--- config.mk ---
export PLATFORM = asap7
export DESIGN_NAME = vsm_out_port
export DESIGN_NICKNAME = d
export VERILOG_FILES = /design/src/rtl/vsm_out_port.sv
export SDC_FILE = /design/constraint.sdc
export NUM_CORES = 1
export LEC_CHECK = 0
export ABC_AREA = 1
export BUFFER_PORTS_ARGS = -buffer_cell BUFx2_ASAP7_75t_R
export CAP_MARGIN = 40
export CORE_MARGIN = 2.5
export CORE_UTILIZATION = 35
export CORNER = BC
export CTS_CLUSTER_DIAMETER = 40
export DETAILED_ROUTE_END_ITERATION = 7
export RECOVER_POWER = 100
export SLEW_MARGIN = 10
export SYNTH_ARGS = -nofsm -noshare
export SYNTH_HDL_FRONTEND = slang
export SYNTH_SLANG_ARGS = --single-unit
--- constraint.sdc ---
# times in ps, capacitances in fF
create_clock -name MainClock -period 210 [get_ports MainClock]
set_clock_uncertainty 10 [all_clocks]
set_input_delay 42 -clock MainClock [delete_from_list [all_inputs] [get_ports MainClock]]
set_output_delay 42 -clock MainClock [all_outputs]
set_load 5 [all_outputs]
--- src/rtl/vsm_out_port.sv ---
// vsm_out_port: VSM output port. Words from the internal bus IB are captured
// on LoadOut into a DEPTH-entry FIFO and presented one at a time on Out with
// a valid/acknowledge handshake. Out keeps the last delivered word so that
// consumers ignoring the handshake still see plain output-register behaviour.
//
// Optional build macro VSM_OUT_BYPASS_EN: when defined, a write arriving while
// the port is idle and the FIFO is empty goes straight into Out (1-edge
// latency) instead of passing through the FIFO (2-edge latency).
module vsm_out_port #(
    parameter int WIDTH = 4,
    parameter int DEPTH = 4,
    localparam int CW = $clog2(DEPTH + 1)
) (
    input  logic             MainClock,
    input  logic             invMainReset,
    input  logic [WIDTH-1:0] IB,
    input  logic             LoadOut,
    input  logic             OutAck,
    input  logic             ClrOvr,
    output logic [WIDTH-1:0] Out,
    output logic             OutValid,
    output logic [CW-1:0]    Count,
    output logic             Full,
    output logic             Empty,
    output logic             Overrun
);

    localparam int PW = $clog2(DEPTH);
    localparam logic [CW-1:0] CNT_FULL = CW'(DEPTH);
    localparam logic [CW-1:0] CNT_ONE  = CW'(1);
    localparam logic [PW-1:0] PTR_ONE  = PW'(1);

    typedef enum logic {
        IDLE    = 1'b0,
        PRESENT = 1'b1
    } state_t;

    state_t           state_q;
    state_t           state_d;
    logic [WIDTH-1:0] mem [DEPTH];
    logic [PW-1:0]    rd_ptr;
    logic [PW-1:0]    wr_ptr;
    logic [CW-1:0]    cnt_q;
    logic             pop;
    logic             push;
    logic             drop;
    logic             bypass;

    assign Count    = cnt_q;
    assign Full     = (cnt_q == CNT_FULL);
    assign Empty    = (cnt_q == '0);
    assign OutValid = (state_q == PRESENT);

    // Next-state decode: decides pop, bypass, push acceptance and drops from the pre-edge state
    always_comb begin
        state_d = state_q;
        pop     = 1'b0;
        bypass  = 1'b0;
        unique case (state_q)
            IDLE: begin
                if (!Empty) begin
                    pop     = 1'b1;
                    state_d = PRESENT;
                end
`ifdef VSM_OUT_BYPASS_EN
                else if (LoadOut) begin
                    bypass  = 1'b1;
                    state_d = PRESENT;
                end
`endif
            end
            PRESENT: begin
                // OutAck releases the presented word; refill from the FIFO if possible
                if (OutAck) begin
                    if (!Empty) begin
                        pop = 1'b1;
                    end else begin
                        state_d = IDLE;
                    end
                end
            end
            default: state_d = IDLE;
        endcase
        // A full FIFO still accepts a write when a pop frees the head slot on the same edge
        push = LoadOut && !bypass && (!Full || pop);
        drop = LoadOut && !bypass && Full && !pop;
    end

    // Control state: FSM, pointers, occupancy count and sticky overrun flag
    always_ff @(posedge MainClock or negedge invMainReset) begin
        if (!invMainReset) begin
            state_q <= IDLE;
            rd_ptr  <= '0;
            wr_ptr  <= '0;
            cnt_q   <= '0;
            Overrun <= 1'b0;
        end else begin
            state_q <= state_d;
            if (pop) begin
                rd_ptr <= rd_ptr + PTR_ONE;
            end
            if (push) begin
                wr_ptr <= wr_ptr + PTR_ONE;
            end
            unique case ({push, pop})
                2'b10:   cnt_q <= cnt_q + CNT_ONE;
                2'b01:   cnt_q <= cnt_q - CNT_ONE;
                default: cnt_q <= cnt_q;
            endcase
            // A drop on the same edge takes priority over a clear request
            if (drop) begin
                Overrun <= 1'b1;
            end else if (ClrOvr) begin
                Overrun <= 1'b0;
            end
        end
    end

    // Presented word: loaded from the FIFO head on a pop, or from IB on a bypass write
    always_ff @(posedge MainClock or negedge invMainReset) begin
        if (!invMainReset) begin
            Out <= '0;
        end else if (pop) begin
            Out <= mem[rd_ptr];
        end else if (bypass) begin
            Out <= IB;
        end
    end

    // FIFO storage: data only, contents are don't-care until written
    always_ff @(posedge MainClock) begin
        if (push) begin
            mem[wr_ptr] <= IB;
        end
    end

endmodule

==> results of run 1 <==
## layout make-up
cell class                      instances  area (um2)
Clock buffer                            7       0.554
Tie cell                               13       0.569
Fill cell                             320        30.1
Tap cell                               54        1.57
Multi-Input combinational cell         92        9.58
Inverter                               18       0.787
Timing Repair Buffer                   26        1.95
Sequential cell                        29        9.59
Clock inverter                          1      0.0437
## synth_stat cells
cell / number / area share (%)
DFFHQNx1: 16 / 23
OAI21x1: 6 / 3.5
NAND2x1: 18 / 7.8
OA21x2: 8 / 4.0
XOR2x2: 5 / 4.0
OR5x1: 1 / 0.58
AND2x2: 2 / 0.87
NAND3x1: 1 / 0.79
BUFx2: 2 / 0.72
NAND3x2: 1 / 1.4
INVx2: 2 / 0.58
AO21x1: 20 / 8.7
DFFASRHQNx1: 13 / 24
AO32x1: 1 / 0.58
INVx1: 16 / 3.5
NOR2x1: 14 / 6.1
TIEHIx1: 1 / 0.22
NOR2x2: 1 / 0.72
XOR2x1: 1 / 0.87
NAND2x2: 1 / 0.72
AOI21x1: 11 / 6.4
AND4x1: 1 / 0.51
## critical path: stages (launching register included)
cell and delay [ps]:
DFFASRHQNx1 55, NAND2x2 19, NOR2x1 14, BUFx2 23
## sequential cells by signal, summed over array words and instances, names as in the netlist
| register | count |
|---|---|
| OutValid | 1 |
| Out | 4 |
| wr_ptr | 2 |
| mem | 16 |
| Count | 3 |
| rd_ptr | 2 |
| Overrun | 1 |
## what timing repair did
action,4_1_cts,5_1_grt
endpoints found under the setup margin,0,1
endpoints found under the hold margin,13,0
setup buffers,0,2
hold buffers,1,0
## stage by stage
stage          setup TNS, ps  utilization [%]  hold WS [ps]  worst slack (ps)
2_1_floorplan          -18.4                -          15.1             -2.30
5_1_grt                    0             45.1          6.20              2.64
3_3_place_gp               0             43.6          26.3              17.6
3_5_place_dp               0             43.6          26.8              14.3
4_1_cts                    0             44.8          7.58              5.26
6_report                   0             45.1          8.24              10.6
## metal layers
layer	vias up	GRT usage, %	wire (um)
M2	708	6.77	174
M6	0	0	0
M7	-	0	0
M4	15	1.55	27
M1	529	-	-
M5	0	1.15	10
M3	51	4.93	157
## power by group through the flow
stage                     registers (mW)  clock network [mW]  logic, mW
final                              0.467               0.120      0.613
after global routing               0.473               0.128      0.646
after CTS                          0.471               0.121      0.612
after detailed placement           0.479                   0      0.610
after global placement             0.478                   0      0.605
after floorplan                    0.462                   0      0.520
## path summary, 6_finish.rpt
path,endpoint,depth (start not counted),startpoint,slack [ps]
hold reg to reg,mem[0][3],1,mem[0][3],26
min in group MainClock,Overrun,3,ClrOvr,9
setup reg to reg,mem[1][1],7,Count[1],15
max in group asynchronous,Count[1],2,invMainReset,171
hold / removal,wr_ptr[1],2,invMainReset,8
setup / recovery,Empty,3,Count[1],11
## cell usage in the layout (no fill, tap or decap), types with 2 or more instances in the layout
cell,count
DFFASRHQNx1,13
DFFHQNx1,16
BUFx2,28
AND2x2,2
OAI21x1,6
NAND2x1,18
XOR2x2,5
BUFx3,4
NOR2x1,14
OA21x2,8
INVx1,19
AO21x1,20
AOI21x1,11
TIEHIx1,13
## logic make-up after synthesis
kind of cell	Yosys count	share of synthesized area [%]
compound gates	46	23.1
simple gates	40	19.5
flops	29	47.5
buf+inv	20	4.77
xor+xnor	6	4.84
other cells	1	0.217
==> reports/metrics.csv, run 1 <==
stage,metric,value,unit
run_status,outcome,"complete, no violations",
sta,hold_viol,0,
clock_network,clock-sinks,29,
route,drc,0,
clock_network,h-tree-depth,2,
sta,fmax,5020,MHz
power,comb_power_share,51.1,%
floorplan,rows,27,
clock_network,ctsLongestPathBuffers,2,
global_route,grt_pass1_wl,598,um
finish,n_antenna_cell,0,
power,pwr-share-clk,10.0,%
route,viasPerCell,5.43,
sta,rsz0062_at_grt,no,
setup_path,endpoint_kind,output pin,
sta,timing.final.crit_period,199,ps
finish,drive_above_1_share,27.4,%
global_route,grt_max_degree,14,
finish,final_nets,194,
synth,synth_cell_types,22,
floorplan,io-pin-count,20,
finish,final_cell_count_no_fill,240,
sta,finalSetupViolCount,0,
setup_path,crit_arrival,147,ps
clock_network,cts_buffers,5,
floorplan,core,54.7,um2
place,place_congestion,0.571,
synth,seq_area_frac_synth,47.5,%
power,sw_frac_of_total,40.8,%
power,p_leak,11.9,nW
clock_network,cts_tree,built,
power,power_per_cell_area,48600,mW/mm2
synth,syn_area,20.2,um2
clock_network,post_cts_resized,0,
synth,ys_ff_latch,29,
floorplan,dieArea,159,um2
route,antenna_left,0,
clock_network,cts_root_buf,BUFx2,
worst_hold_path,hold_path_class,in2async,
power,finalPower,1.20,mW
floorplan,die-height,12.6,um
job,max_cap_viol_count,0,
floorplan,start_util,36.9,%
setup_path,required,158,ps
place,dp_cells,229,
sta,fin_crit_sh,95.0,%
floorplan,die_x,12.6,um
clock_network,clk_pin_slew_worst_paths,19,ps
synth,postSynthCellCount,142,
power,switchingPower,489,uW
setup_path,cp-start-kind,register,
route,via_count,1303,
place,io_buffers,19,
route,wl_per_cell,1.54,um
global_route,track_usage,2.93,%
global_route,grt_pass1_vias,1220,
sta,tightest_slew,73.3,ps
clock_network,clk_latency,36,ps
power,seq_power_share,38.9,%
route,drt_pass1_iterations,2,
route,wl,370,um
setup_path,crit_path_max_fanout,4,
synth,syn_avg_cell_area,0.142,um2
finish,stdcell_area,24.7,um2
finish,syn2layout_area_growth,22.2,%
sta,slew_headroom,77.1,%
power,peakVddDrop,0.00618,V
place,place_area,23.9,um2
global_route,overflow,0,
place,dp_hpwl,300,um
sta,drv_slew,0,
synth,yosysWarnings,1,
power,intPower,710,uW
setup_path,path_class,reg2out,
route,drt-initial-drc-count,19,
No activity file was read; power rests on OpenSTA's default activity.
==> run 2, diff against run 1 <==
--- a/config.mk
+++ b/config.mk
@@ -5,7 +5,7 @@
 export SDC_FILE = /design/constraint.sdc
 export NUM_CORES = 1
 export LEC_CHECK = 0
-export ABC_AREA = 1
+export ABC_AREA = 0
 export BUFFER_PORTS_ARGS = -buffer_cell BUFx2_ASAP7_75t_R
 export CAP_MARGIN = 40
 export CORE_MARGIN = 2.5
==> run 2 against run 1 <==
Synthesized cell count increased by 15%. Design area increased by 6.3%. Clock power increased by 51%. Cell count increased by 8.3%. Routed wire length increased by 11%. Combinational power decreased by 4.9%. Sequential share of layout area decreased by 2.3 points. Sequential power decreased by 6.9%. First-iteration DRC count increased by 100%. Register-to-register slack got worse by 3 ps. Critical endpoint unchanged. Largest cell class is now multi-input gates.
==> reports/metrics.csv, run 2 <==
stage,metric,value,unit
sta,finalSetupViolCount,0,
route,drt_pass1_iterations,2,
worst_hold_path,hold_path_class,in2async,
floorplan,die-height,12.9,um
place,dp_hpwl,323,um
clock_network,clk_pin_slew_worst_paths,22,ps
floorplan,io-pin-count,20,
finish,n_antenna_cell,0,
clock_network,ctsLongestPathBuffers,2,
sta,timing.final.crit_period,201,ps
finish,final_cell_mix,"BUFx2, INVx1, OR3x1, DFFHQNx1",
sta,hold_ws,6.70,ps
sta,fin_setup_tns,0,ps
synth,synth_cell_types,31,
sta,hold_viol,0,
synth,postSynthCellCount,164,
floorplan,rows,28,
finish,drive_above_1_share,36.8,%
power,peakVddDrop,0.00613,V
clock_network,clock-sinks,29,
setup_path,r2r-start,OutValid,
sta,fin_crit_sh,95.9,%
synth,synth_top_area_share,22.4,%
route,antenna_left,0,
route,drt-initial-drc-count,38,
route,wl,412,um
global_route,overflow,0,
setup_path,path_class,reg2out,
sta,slew_headroom,75.2,%
sta,drv_slew,0,
finish,mostFrequentLayoutCell,BUFx2,
synth,synth_ff_type,DFFHQNx1,
clock_network,cts_buffers,5,
setup_path,required,158,ps
global_route,track_usage,3.10,%
clock_network,h-tree-depth,2,
finish,largest_reg_flops,16,
place,place_congestion,0.501,
global_route,grt_pass1_wl,660,um
route,wl_per_cell,1.58,um
setup_path,endpoint_kind,output pin,
floorplan,start_util,37.0,%
setup_path,crit_path_max_fanout,5,
floorplan,dieArea,167,um2
synth,synthTopCellsByCount,"INVx1, DFFHQNx1, OR3x1",
setup_path,r2r-end,wr_ptr[1],
setup_path,reg2reg_slack,12,ps
finish,syn2layout_area_growth,18.8,%
clock_network,post_cts_resized,0,
finish,final_cell_count_no_fill,260,
floorplan,die_x,12.9,um
floorplan,core,59.6,um2
synth,ys_ff_latch,29,
synth,synth-async-reset-ratio,44.8,%
finish,final_nets,212,
setup_path,cp-start-kind,register,
place,dp_cells,247,
route,via_count,1498,
route,drc,0,
setup_path,rr_worst_depth,4,
power,p_leak,14.5,nW
run_status,outcome,"complete, no violations",
clock_network,cts_root_buf,BUFx2,
sta,fmax,4960,MHz
synth,syn_area,22.0,um2
place,io_buffers,19,
clock_network,cts_tree,built,
setup_path,crit_arrival,149,ps
synth,ys_top_cells_by_area,"DFFASRHQNx1, DFFHQNx1, OR3x1",
synth,synth_top_area_cell,DFFASRHQNx1,
sta,tightest_slew,79.3,ps
synth,synth_most_common_cell,INVx1,
sta,rsz0062_at_grt,no,
power,power_per_cell_area,45700,mW/mm2
finish,top_register,mem,
job,max_cap_viol_count,0,
route,viasPerCell,5.76,
clock_network,clk_latency,37,ps
synth,yosysWarnings,1,
global_route,grt_pass1_vias,1333,
synth,syn_avg_cell_area,0.134,um2
synth,seq_area_frac_synth,43.5,%
global_route,grt_max_degree,18,
run 2: cell count changes after synthesis, sizes merged, moves of 6 or more:
cell,previous run,this run
BUF,2,8
AOI21,11,0
AND3,0,14
INV,18,25
OR3,0,16
NOR2,15,9
OA211,0,8
run 2: where the power goes:
group	leakage, nW	switching (mW)	internal, mW
Sequential	3.96	0.0650	0.370
Clock	0.750	0.0738	0.107
Combinational	9.76	0.286	0.297
run 2: per-stage QoR:
step	area (um2)	utilization (%)	power, mW	setup slack [ps]
after floorplan	22.6	-	0.964	34.4
after global placement	25.0	42.0	1.02	26.4
after detailed placement	25.0	42.0	1.03	23.7
after CTS	26.3	44.1	1.21	4.34
after global routing	26.2	44.0	1.24	2.82
final	26.2	44.0	1.20	8.57
run 2: worst max path at each step:
stage / from / endpoint / slack [ps] / cells past startpoint
final: Count[0] / Empty / 9 / 2
after global routing: Count[0] / Empty / 3 / 2
after CTS: Count[1] / Count[1] / 4 / 3
after detailed placement: OutValid / mem[1][0] / 24 / 4
after global placement: OutValid / mem[2][0] / 26 / 4
after floorplan: OutValid / mem[1][0] / 34 / 5
run 2: cell type report:
type                    count  area [um2]
repair buffers             28        2.13
tie cells                  13       0.569
clock buffers               8       0.933
flip-flops and latches     29        9.59
well taps                  56        1.63
fillers                   318        33.4
inverters                  25        1.14
multi-input cells         101        10.2
run 2: logic make-up (layout without fill, tap and decap cells):
kind of cell              count (synthesis)  count (layout)  synth area share [%]
DFF                                      29              29                  43.5
other                                     1              13                 0.198
AOI/OAI and AO/OA                        36              36                  17.5
and+or+nand+nor                          60              60                  25.7
xor gates and xnor gates                  5               5                  3.70
buffers and inverters                    33              61                  9.39
run 2: repair_timing:
| action | CTS | global route |
|---|---|---|
| hold buffers | 2 | 0 |
| setup buffers | 2 | 1 |
| hold endpoints to repair | 14 | 0 |
| endpoints found under the setup margin | 1 | 1 |
run 2: critical path, cell delays in order, from the launching register on:
cell and delay (ps):
DFFASRHQNx1 53, AND3x1 34, BUFx2 25
run 2: metal layers:
metal  vias to the layer above  wire, um  global-route usage, %
M5                           2        23                   1.63
M4                          18        34                   1.22
M6                           0         0                      0
M7                           -         0                      0
M2                         809       167                   6.60
M1                         605         -                      -
M3                          64       186                   5.78
